### src/rtl/seg7_scan_driver_if.sv
// Host-side bundle for seg7_scan_driver: digit data and controls in,
// segment/anode pins and status out.
interface seg7_scan_driver_if #(
   parameter int unsigned DIGITS = 8
);
   logic [4*DIGITS-1:0] data_in;
   logic                load;
   logic                en;
   logic [DIGITS-1:0]   blank;
   logic [6:0]          hex;
   logic [DIGITS-1:0]   AN;
   logic                frame_tick;
   logic                pending;

   modport master (
      output data_in, load, en, blank,
      input  hex, AN, frame_tick, pending
   );

   modport slave (
      input  data_in, load, en, blank,
      output hex, AN, frame_tick, pending
   );
endinterface

### src/rtl/seg7_scan_driver.sv
// Time-multiplexed common-anode 7-segment scanner with frame-synchronous double buffering.
// Define LEAD_ZERO_BLANK_EN to darken leading-zero digits (digit 0 always shown).
module seg7_scan_driver #(
   parameter int unsigned DIGITS      = 8,
   parameter int unsigned REFRESH_DIV = 100000
) (
   input logic                clk,
   input logic                rst_n,
   seg7_scan_driver_if.slave  bus
);
   localparam int unsigned    PSC_W    = $clog2(REFRESH_DIV);
   localparam int unsigned    IDX_W    = (DIGITS > 1) ? $clog2(DIGITS) : 1;
   localparam logic [PSC_W-1:0] PSC_LAST = PSC_W'(REFRESH_DIV - 1);
   localparam logic [PSC_W-1:0] PSC_PRE  = PSC_W'(REFRESH_DIV - 2);
   localparam logic [IDX_W-1:0] IDX_LAST = IDX_W'(DIGITS - 1);

   logic [PSC_W-1:0]    psc_q;
   logic [IDX_W-1:0]    idx_q;
   logic [4*DIGITS-1:0] active_q;
   logic [4*DIGITS-1:0] pend_buf_q;
   logic                pending_q;
   logic                tick_q;
   logic [6:0]          hex_q;
   logic [DIGITS-1:0]   an_q;

   logic                psc_tc;
   logic                boundary;
   logic                tick_d;
   logic [3:0]          nibble;
   logic [6:0]          glyph;
   logic                dark;
   logic [DIGITS-1:0]   lz_dark;

`ifdef LEAD_ZERO_BLANK_EN
   // Walk down from the top digit; a digit is dark while everything above it is zero.
   always_comb begin
      logic zeros;
      zeros   = 1'b1;
      lz_dark = '0;
      for (int i = int'(DIGITS) - 1; i > 0; i--) begin
         zeros      = zeros & (active_q[4*i +: 4] == 4'h0);
         lz_dark[i] = zeros;
      end
   end
`else
   assign lz_dark = '0;
`endif

   always_comb begin
      psc_tc   = (psc_q == PSC_LAST);
      boundary = psc_tc && (idx_q == IDX_LAST);
      // Registered one cycle early so the pulse lands on the wrap cycle itself.
      tick_d   = (psc_q == PSC_PRE) && (idx_q == IDX_LAST);
      nibble   = active_q[4*idx_q +: 4];
      dark     = !bus.en || bus.blank[idx_q] || lz_dark[idx_q];
      glyph    = 7'h7F;
      case (nibble)
         4'h0: glyph = 7'h40;
         4'h1: glyph = 7'h79;
         4'h2: glyph = 7'h24;
         4'h3: glyph = 7'h30;
         4'h4: glyph = 7'h19;
         4'h5: glyph = 7'h12;
         4'h6: glyph = 7'h02;
         4'h7: glyph = 7'h78;
         4'h8: glyph = 7'h00;
         4'h9: glyph = 7'h10;
         4'hA: glyph = 7'h08;
         4'hB: glyph = 7'h03;
         4'hC: glyph = 7'h46;
         4'hD: glyph = 7'h21;
         4'hE: glyph = 7'h06;
         4'hF: glyph = 7'h0E;
         default: glyph = 7'h7F;
      endcase
   end

   always_ff @(posedge clk or negedge rst_n) begin
      if (!rst_n) begin
         psc_q      <= '0;
         idx_q      <= '0;
         active_q   <= '0;
         pend_buf_q <= '0;
         pending_q  <= 1'b0;
         tick_q     <= 1'b0;
         hex_q      <= 7'h7F;
         an_q       <= '1;
      end else begin
         psc_q <= psc_tc ? '0 : psc_q + 1'b1;
         if (psc_tc) begin
            idx_q <= (idx_q == IDX_LAST) ? '0 : idx_q + 1'b1;
         end

         // A load on the boundary bypasses the pending buffer and wins over it.
         if (boundary) begin
            if (bus.load) begin
               active_q <= bus.data_in;
            end else if (pending_q) begin
               active_q <= pend_buf_q;
            end
            pending_q <= 1'b0;
         end else if (bus.load) begin
            pend_buf_q <= bus.data_in;
            pending_q  <= 1'b1;
         end

         tick_q <= tick_d;
         hex_q  <= dark ? 7'h7F : glyph;
         an_q   <= dark ? '1 : ~(DIGITS'(1) << idx_q);
      end
   end

   assign bus.hex        = hex_q;
   assign bus.AN         = an_q;
   assign bus.frame_tick = tick_q;
   assign bus.pending    = pending_q;
endmodule
### src/flat_wrapper.sv
// flat-port wrapper written by rule: the top's interface ports become plain ports
module seg7_scan_driver_flat 
#(
   parameter int unsigned DIGITS      = 8,
   parameter int unsigned REFRESH_DIV = 100000
)
  (clk, rst_n, bus_data_in, bus_load, bus_en, bus_blank, bus_hex, bus_AN, bus_frame_tick, bus_pending);
  seg7_scan_driver_if #(.DIGITS(DIGITS)) bus_i ();
  input logic clk;
  input logic rst_n;
  input wire logic [$bits(bus_i.data_in)-1:0] bus_data_in;
  input wire logic [$bits(bus_i.load)-1:0] bus_load;
  input wire logic [$bits(bus_i.en)-1:0] bus_en;
  input wire logic [$bits(bus_i.blank)-1:0] bus_blank;
  output wire logic [$bits(bus_i.hex)-1:0] bus_hex;
  output wire logic [$bits(bus_i.AN)-1:0] bus_AN;
  output wire logic [$bits(bus_i.frame_tick)-1:0] bus_frame_tick;
  output wire logic [$bits(bus_i.pending)-1:0] bus_pending;
  assign bus_i.data_in = bus_data_in;
  assign bus_i.load = bus_load;
  assign bus_i.en = bus_en;
  assign bus_i.blank = bus_blank;
  assign bus_hex = bus_i.hex;
  assign bus_AN = bus_i.AN;
  assign bus_frame_tick = bus_i.frame_tick;
  assign bus_pending = bus_i.pending;
  seg7_scan_driver #(.DIGITS(DIGITS), .REFRESH_DIV(REFRESH_DIV)) u_core (.clk(clk), .rst_n(rst_n), .bus(bus_i));
endmodule
### config.mk
export PLATFORM = asap7
export DESIGN_NAME = seg7_scan_driver_flat
export DESIGN_NICKNAME = d
export VERILOG_FILES = /design/src/rtl/seg7_scan_driver_if.sv /design/src/rtl/seg7_scan_driver.sv /design/src/flat_wrapper.sv
export SDC_FILE = /design/constraint.sdc
export NUM_CORES = 1
export LEC_CHECK = 0
export ABC_AREA = 1
export BUFFER_PORTS_ARGS = -buffer_cell BUFx2_ASAP7_75t_R
export CAP_MARGIN = 20
export CORE_MARGIN = 3
export CORE_UTILIZATION = 47
export CORNER = BC
export CTS_CLUSTER_DIAMETER = 30
export DETAILED_ROUTE_END_ITERATION = 7
export PLACE_DENSITY = 0.78
export SLEW_MARGIN = 25
export SYNTH_ARGS = -nofsm -noshare
export SYNTH_HDL_FRONTEND = slang
export SYNTH_SLANG_ARGS = --single-unit
### constraint.sdc
# times in ps, capacitances in fF
create_clock -name clk -period 560 [get_ports clk]
set_clock_uncertainty 15 [all_clocks]
set_input_delay 112 -clock clk [delete_from_list [all_inputs] [get_ports clk]]
set_output_delay 112 -clock clk [all_outputs]
set_load 1 [all_outputs]
==> results.cfg, run 1 <==
[setup_path]
path_class = flip-flop to flip-flop
rr_startpoint = u_core.idx_q[0]
arrival_ps = 408
reg2reg_to = u_core.active_q[26]
start_kind = flip-flop
crit_chain = NOR2x2 > AND2x2 > NAND3x2 > BUFx3 > OR2x2 > OAI21x1
path_max_fanout = 45
crit_path_max_incr_delay_ps = 104
cp_data_required_time_ps = 588
ff2ff_path_depth = 6
r2r_slack_ps = 180
cp_slowest_cell = DFFASRHQNx1
cp-end-kind = flip-flop

[timing]
timing.final.crit_share_pct = 67.9
fmax_ghz = 2.63
setup_violations = 0
grt_setup_unrepaired = false
relSlewSlack_pct = 49.8
max_slew.worst_pin.slew_ps = 161
fin_tns_setup_ps = 0
drv_slew = 0
post-route-min-period_ps = 380
finalHoldViolCount = 0

[synthesis]
synth_top_cell_area_share_pct = 45.1
yosysMostFrequentCell = OAI21x1
synth_cell_type_count = 30
ys.flop_type = DFFASRHQNx1
netlist_area_sq_um = 84.9
yosys.area.top_type = DFFASRHQNx1
synthArstFlopShare_pct = 100
synth_warnings = 1
synth_seq_cells = 101
synth.area.top_cells = DFFASRHQNx1, OAI21x1, NAND2x1
avgSynthCellArea_sq_um = 0.137
syn_inst = 621
yosysSeqAreaShare_pct = 45.1
yosys-top-cells-count = OAI21x1, INVx1, DFFASRHQNx1, NAND2x1, NOR2x1

[power_and_ir_drop]
p_leak_nw = 42.8
internal-power_w = 0.000327
seqPwrFrac_pct = 45.1
p_clk_share_pct = 35.7
power.density_mw_per_mm2 = 4990
netSwitchingPower_w = 0.000154
swShare_pct = 32.0
combPwrFrac_pct = 19.2
ir_worst_vdd_mv = 1.39

[layout]
diodes = 0
fin_cells = 869
drive_above_1_share_pct = 17.1
synthToLayoutAreaGrowth_pct = 13.5
fin_nets = 812

[status]
status = complete, no violations

[global_route]
gr-total-overflow = 0
grt_max_degree = 67
globalRouteTotalUtil_pct = 5.02
grt_pass1_vias = 5240
grt_pass1_wl_um = 2540

[place]
port_buffers = 60
gp_congestion = 0.558
dp.cells = 853
hpwlAfterDp_um = 1190

[clock_tree]
cts_root_buf = BUFx4
cts_hold_buf = 0
cts.sink_count = 101
clk_latency_ps = 50
cts_tree = built
clockBufferDepth = 2
post-cts-setup-buffers = 0
clk_pin_slew_ps = 21
cts_buffers = 9
htreeDepth = 3
cts_resized = 0

[route]
firstDrtPassIters = 3
route.detailed.drc = 0
drt-vias-per-instance = 6.27
vias = 5449
wire_per_inst_um = 1.75
ant_nets = 0
drt_wl_total_um = 1520
drtIter0Drc = 111

[floorplan]
ioPinCount = 61
die_h_um = 19.4
start_util_pct = 48.9
dieArea_sq_um = 378
core-area_sq_um = 174
die_width_um = 19.4
row_count = 48

[min_path]
hold_end = u_core.psc_q[0]
hold_class = flip-flop to flip-flop
hold_path_depth = 0
hold_path.startpoint = u_core.psc_q[0]

[run]
maxCapViolations = 0
-- how the worst max path moves through the flow --
stage                         start                  end  slack [ps]  cells after the start
detailed placement         bus_load   u_core.active_q[3]         182                      5
global route        u_core.idx_q[0]  u_core.active_q[26]         165                      6
global placement           bus_load   u_core.active_q[3]         187                      5
CTS                 u_core.idx_q[0]   u_core.active_q[3]         190                      6
floorplan                  bus_load   u_core.active_q[0]         310                      6
finish              u_core.idx_q[0]  u_core.active_q[26]         180                      6
-- flip-flops by register name (all words and copies together) (netlist names) --
| name | flops |
|---|---|
| u_core.psc_q | 17 |
| u_core.bus.AN | 8 |
| u_core.bus.frame_tick | 1 |
| u_core.idx_q | 3 |
| u_core.pend_buf_q | 32 |
| u_core.bus.pending | 1 |
| u_core.active_q | 32 |
| u_core.bus.hex | 7 |
-- through the flow --
stage	hold WS [ps]	instance area, sq um	utilization, %	setup WS (ps)	power [W]
after global placement	28.2	94.5	54.4	187	0.000314
after global routing	27.1	96.4	55.6	165	0.000497
final	26.5	96.4	55.6	180	0.000481
after detailed placement	28.7	94.5	54.4	182	0.000316
after floorplan	26.3	89.3	-	310	0.000295
after CTS	26.1	96.4	55.6	190	0.000483
-- per-layer routing --
metal | GRT usage (%) | vias up | routed length, um
M2 | 11.2 | 3030 | 587
M1 | - | 2146 | -
M5 | 2.05 | 0 | 67
M7 | 0 | - | 0
M4 | 1.98 | 38 | 141
M3 | 9.33 | 235 | 725
M6 | 0 | 0 | 0
-- cell type report --
cell class                      count  area [sq um]
Tie cell                          101          4.42
Clock buffer                       14          1.81
Tap cell                           96          2.80
Timing Repair Buffer               66          4.96
Inverter                          122          5.47
Sequential cell                   101          38.3
Multi-Input combinational cell    367          38.5
Clock inverter                      2         0.146
Fill cell                         895          77.1
-- critical path, delay by kind of cell (launching register included) --
kind	cells	cell delay (ps)
AO/OA/AOI/OAI	1	15
buffers and inverters	1	45
AND/OR/NAND/NOR	4	165
flip-flops	1	104
-- cell usage in the layout, fill, tap and decap left out --
cell type / Yosys / final
OAI21x1: 117 / 117
INVx1: 116 / 116
DFFASRHQNx1: 101 / 101
TIEHIx1: 1 / 101
NAND2x1: 71 / 71
BUFx2: 19 / 61
NOR2x1: 46 / 46
AO21x1: 40 / 40
AOI21x1: 20 / 20
OA21x2: 14 / 14
AND3x1: 11 / 11
XOR2x2: 11 / 11
BUFx4: 0 / 9
AND2x2: 7 / 7
NOR2x2: 6 / 6
AND4x1: 5 / 5
BUFx3: 4 / 5
INVx2: 4 / 4
AOI22x1: 4 / 4
NAND3x1: 3 / 3
INVx3: 1 / 3
AO22x1: 3 / 3
OR5x1: 2 / 2
OR2x2: 2 / 2
NAND2x2: 2 / 2
BUFx8: 0 / 2
BUFx12: 0 / 2
INVx4: 1 / 1
AND3x2: 1 / 1
AND5x1: 1 / 1
NAND3x2: 1 / 1
BUFx6f: 2 / 1
-- kinds of logic after synthesis --
group	Yosys count	synth area share [%]
and+or+nand+nor	158	17.5
xor gates and xnor gates	11	2.08
buffers and inverters	152	9.51
DFF	101	45.1
AOI/OAI and AO/OA	198	25.8
other	1	0.0515
-- power by group through the flow --
stage,Clock [W],Sequential [W],Combinational (W)
CTS,0.000173,0.000217,0.0000927
finish,0.000172,0.000217,0.0000923
global route,0.000181,0.000218,0.0000982
detailed placement,0,0.000223,0.0000925
floorplan,0,0.000222,0.0000723
global placement,0,0.000223,0.0000908
Note: power is estimated with default switching activity, not from simulation.
==> run 2: changes to the inputs <==
--- a/config.mk
+++ b/config.mk
@@ -13,7 +13,7 @@
 export CORNER = BC
 export CTS_CLUSTER_DIAMETER = 30
 export DETAILED_ROUTE_END_ITERATION = 7
-export PLACE_DENSITY = 0.78
+export PLACE_DENSITY = 0.81
 export SLEW_MARGIN = 25
 export SYNTH_ARGS = -nofsm -noshare
 export SYNTH_HDL_FRONTEND = slang
==> constraint.sdc (replaced) <==
# times in ps, capacitances in fF
create_clock -name clk -period 310 [get_ports clk]
set_clock_uncertainty 15 [all_clocks]
set_input_delay 62 -clock clk [delete_from_list [all_inputs] [get_ports clk]]
set_output_delay 62 -clock clk [all_outputs]
set_load 1 [all_outputs]
==> results.cfg, run 2 (synthesis gave the netlist of run 1 again) <==
[clock_tree]
cts.sink_count = 101
cts_tree = built
cts_resized = 0
clockBufferDepth = 2
cts_hold_buf = 0
cts_buffers = 9
clk_pin_slew_ps = 22
clk_latency_ps = 50
post-cts-setup-buffers = 0
htreeDepth = 3
cts_root_buf = BUFx4

[setup_path]
arrival_ps = 294
startpoint = u_core.idx_q[1]
cp-end-kind = flip-flop
crit_path_max_incr_delay_ps = 79
path_buf_inv = 1
rr_startpoint = u_core.idx_q[1]
crit_chain = NOR2x2 > AND2x2 > NAND3x2 > NAND2x2 > BUFx6f > NAND2x1 > OAI21x1
start_kind = flip-flop
cp_num_cells = 7
cp_slowest_cell = DFFASRHQNx1
path_max_fanout = 20
reg2reg_to = u_core.pend_buf_q[5]
crit_path_end = u_core.pend_buf_q[5]
path_delay_family = simple AND/OR/NAND/NOR gates
path_class = flip-flop to flip-flop
ff2ff_path_depth = 7
cp_data_required_time_ps = 341
r2r_slack_ps = 47

[route]
vias = 5411
wl_m2_um = 589
route.detailed.drc = 0
firstDrtPassIters = 4
route.m4.wl_um = 140
ant_nets = 0
drt-vias-per-instance = 6.17
drt_wl_total_um = 1480
wire_per_inst_um = 1.69
drtIter0Drc = 92
routed-wl-m3_um = 683

[power_and_ir_drop]
p_clk_share_pct = 35.0
internal-power_w = 0.000579
ir_worst_vdd_mv = 3.71
combPwrFrac_pct = 19.5
netSwitchingPower_w = 0.000284
swShare_pct = 32.9
power.density_mw_per_mm2 = 8840
seqPwrFrac_pct = 45.4
p_leak_nw = 44.4

[min_path]
hold_class = input port to flip-flop
hold_path_depth = 3

[timing]
fmax_ghz = 3.80
max_slew.worst_pin.slew_ps = 127
fin_tns_setup_ps = 0
finalHoldViolCount = 0
finalWorstSetupSlack_ps = 46.8
relSlewSlack_pct = 60.3
drv_slew = 0
grt_setup_unrepaired = false
setup_violations = 0
post-route-min-period_ps = 263
holdWs_ps = 6.77
timing.final.crit_share_pct = 84.9

[layout]
diodes = 0
n_fill_cell = 916
drive_above_1_share_pct = 17.9
final_common_cell = OAI21x1
final_cell_area_sq_um = 97.5
mostFrequentLayoutCells = OAI21x1, INVx1, DFFASRHQNx1, TIEHIx1, NAND2x1
synthToLayoutAreaGrowth_pct = 14.8
top_regs = u_core.active_q: 32 flops, u_core.pend_buf_q: 32 flops, u_core.psc_q: 17 flops
fin_nets = 820

[floorplan]
die_width_um = 19.4
row_count = 48
die_h_um = 19.4
dieArea_sq_um = 378
ioPinCount = 61
core-area_sq_um = 174
start_util_pct = 48.9

[global_route]
grt_pass1_wl_um = 2440
globalRouteTotalUtil_pct = 4.83
gr-total-overflow = 0
grt_max_degree = 76
grt_pass1_vias = 5079

[status]
status = complete, no violations

[place]
gp_congestion = 0.550
port_buffers = 60
hpwlAfterDp_um = 1150
dp_slack_ps = 53.8
dpl_cell_area_sq_um = 95.6

[run]
maxCapViolations = 0
run 2: cell count changes in the layout (fill, tap and decap cells not counted):
cell / delta
INVx4: +1
BUFx6f: +2
INVx5: +1
BUFx3: +5
BUFx24: +1
BUFx8: -1
BUFx2: -1
run 2: through the flow:
| step | power (W) | util [%] | instances |
|---|---|---|---|
| finish | 0.000862 | 56.2 | 877 |
| global route | 0.000891 | 56.2 | 877 |
| CTS | 0.000869 | 56.2 | 877 |
| detailed placement | 0.000572 | 55.1 | 861 |
| global placement | 0.000570 | 55.1 | 861 |
| floorplan | 0.000532 | - | 721 |
run 2: metal layers:
layer	GRT usage [%]	share of wire, %
M2	11.0	40
M3	8.62	46
M4	2.08	9.5
M5	1.99	4.4
M6	0	0
M7	0	0
run 2: how the worst min path moves through the flow:
stage | from | to | slack (ps)
2_1_floorplan | rst_n | u_core.bus.AN[0] | 21
3_3_place_gp | u_core.psc_q[0] | u_core.psc_q[0] | 28
3_5_place_dp | u_core.psc_q[0] | u_core.psc_q[0] | 28
4_1_cts | bus_data_in[9] | u_core.pend_buf_q[9] | 5
5_1_grt | bus_data_in[9] | u_core.pend_buf_q[9] | 4
6_report | bus_data_in[31] | u_core.pend_buf_q[31] | 7
run 2: worst min-delay path: stages:
cell     delay, ps
BUFx2           11
INVx1            7
OAI21x1          6
run 2: power groups by stage:
stage          Combinational [W]  Sequential, W  Clock, W
3_5_place_dp            0.000169       0.000403         0
5_1_grt                 0.000179       0.000393  0.000319
4_1_cts                 0.000169       0.000392  0.000307
3_3_place_gp            0.000167       0.000402         0
6_report                0.000169       0.000392  0.000302
2_1_floorplan           0.000131       0.000402         0
run 2: final cells by class:
cell class	instances	area [sq um]	area share, %
Sequential cell	101	38.3	39.3
Inverter	122	5.47	5.61
Clock inverter	4	0.335	0.344
Tap cell	96	2.80	2.87
Multi-Input combinational cell	367	38.5	39.5
Clock buffer	12	1.56	1.60
Timing Repair Buffer	74	6.12	6.28
Tie cell	101	4.42	4.53
==> run 3: changes to the inputs <==
--- a/config.mk
+++ b/config.mk
@@ -13,7 +13,7 @@
 export CORNER = BC
 export CTS_CLUSTER_DIAMETER = 30
 export DETAILED_ROUTE_END_ITERATION = 7
-export PLACE_DENSITY = 0.81
+export PLACE_DENSITY = 0.78
 export SLEW_MARGIN = 25
 export SYNTH_ARGS = -nofsm -noshare
 export SYNTH_HDL_FRONTEND = slang
==> constraint.sdc (replaced) <==
# times in ps, capacitances in fF
create_clock -name clk -period 250 [get_ports clk]
set_clock_uncertainty 15 [all_clocks]
set_input_delay 50 -clock clk [delete_from_list [all_inputs] [get_ports clk]]
set_output_delay 50 -clock clk [all_outputs]
set_load 1 [all_outputs]
==> results.cfg, run 3 (synthesis gave the netlist of run 1 again) <==
[layout]
synthToLayoutAreaGrowth_pct = 18.2
fin_nets = 860
drive_above_1_share_pct = 21.9
mostFrequentLayoutCells = OAI21x1, INVx1, DFFASRHQNx1, TIEHIx1, BUFx2
top_regs = u_core.active_q: 32 flops, u_core.pend_buf_q: 32 flops, u_core.psc_q: 17 flops
n_fill_cell = 878
final_common_cell = OAI21x1
diodes = 0
post-route-util_pct = 57.9

[setup_path]
crit_path_end = u_core.pend_buf_q[19]
start_kind = flip-flop
path_delay_family = simple AND/OR/NAND/NOR gates
startpoint = u_core.psc_q[0]
cp_num_cells = 9
cp_data_required_time_ps = 272
crit_path_max_incr_delay_ps = 60
r2r_slack_ps = 8
rr_startpoint = u_core.psc_q[0]
crit_chain = NOR2x2 > NAND2x1 > NOR2x2 > AND3x2 > NAND3x2 > NAND2x2 > BUFx3 > NAND2x1 > OAI21x1
path_class = flip-flop to flip-flop
ff2ff_path_depth = 9
cp_slowest_cell = DFFASRHQNx1
cp-end-kind = flip-flop
path_buf_inv = 1
path_max_fanout = 15
reg2reg_to = u_core.pend_buf_q[19]
arrival_ps = 263

[clock_tree]
cts_root_buf = BUFx4
htreeDepth = 3
clk_latency_ps = 51
clockBufferDepth = 2
cts_tree = built
cts.sink_count = 101
clk_pin_slew_ps = 23
cts_buffers = 9

[place]
hpwlAfterDp_um = 1250
gp_congestion = 0.551
port_buffers = 60

[timing]
finalHoldViolCount = 0
drv_slew = 0
fin_tns_setup_ps = 0
setup_violations = 0
timing.final.crit_share_pct = 96.6
relSlewSlack_pct = 66.1
fmax_ghz = 4.14
post-route-min-period_ps = 242
grt_setup_unrepaired = false
max_slew.worst_pin.slew_ps = 108

[floorplan]
dieArea_sq_um = 378
start_util_pct = 48.9
core-area_sq_um = 174
die_width_um = 19.4
ioPinCount = 61
die_h_um = 19.4
row_count = 48

[global_route]
grt_pass1_vias = 5325
grt_max_degree = 47
globalRouteTotalUtil_pct = 5.14
grt_pass1_wl_um = 2610
gr-total-overflow = 0

[status]
status = complete, no violations

[route]
drtIter0Drc = 141
route.detailed.drc = 0
drt-vias-per-instance = 6.14
wire_per_inst_um = 1.74
vias = 5627
ant_nets = 0
drt_wl_total_um = 1590
firstDrtPassIters = 4

[run]
maxCapViolations = 0

[power_and_ir_drop]
ir_worst_vdd_mv = 3.38
power.density_mw_per_mm2 = 10600
p_leak_nw = 46.7

[min_path]
hold_class = input port to flip-flop
## run 3: layout make-up
cell class                 count  area (sq um)  share of cell area [%]
tap                           96          2.80                    2.79
clock buffer                  12          1.40                    1.39
timing repair buffer         114          9.16                    9.12
tie                          101          4.42                    4.40
clock inverter                 4         0.350                   0.348
sequential                   101          38.3                    38.1
multi-input combinational    367          38.5                    38.4
inverter                     122          5.47                    5.45
## run 3: worst min-delay path, cell delays in order
cell and delay, ps:
BUFx2 10, BUFx2 13, INVx1 6, OAI21x1 6
## run 3: how the worst min path moves through the flow
stage / from / to / depth (start not counted)
2_1_floorplan: rst_n / u_core.bus.AN[0] / 0
3_3_place_gp: u_core.psc_q[0] / u_core.psc_q[0] / 0
3_5_place_dp: u_core.psc_q[0] / u_core.psc_q[0] / 0
4_1_cts: bus_data_in[27] / u_core.pend_buf_q[27] / 4
5_1_grt: bus_data_in[18] / u_core.pend_buf_q[18] / 4
6_report: bus_data_in[24] / u_core.pend_buf_q[24] / 4
## run 3: per-layer routing
metal	track usage (%)	share of wire [%]	wire length (um)
M2	11.6	39	616
M3	9.65	48	762
M4	1.86	9.1	144
M5	2.05	4.2	67
M6	0	0	0
M7	0	0	0
## run 3: where the power goes
group | switching [W] | internal [W]
combinational | 0.000137 | 0.0000831
sequential | 0.0000123 | 0.000473
clock | 0.000207 | 0.000147
## run 3: through the flow
step	cell area (sq um)	std cells	hold WS, ps	setup slack, ps	power [W]
final	100	917	7.34	8.50	0.00106
after global routing	100	917	3.65	1.69	0.00110
after CTS	100	914	4.81	3.33	0.00107
after detailed placement	95.9	866	29.9	1.75	0.000709
after global placement	95.9	866	28.3	7.12	0.000705
after floorplan	89.3	721	9.21	14.6	0.000660
## run 3: what timing repair did
item,4_1_cts,5_1_grt
endpoints found under the setup margin,5,17
pin swaps,0,1
hold buffers,32,0
setup buffers,0,3
resized for setup,2,0
endpoints found under the hold margin,32,0
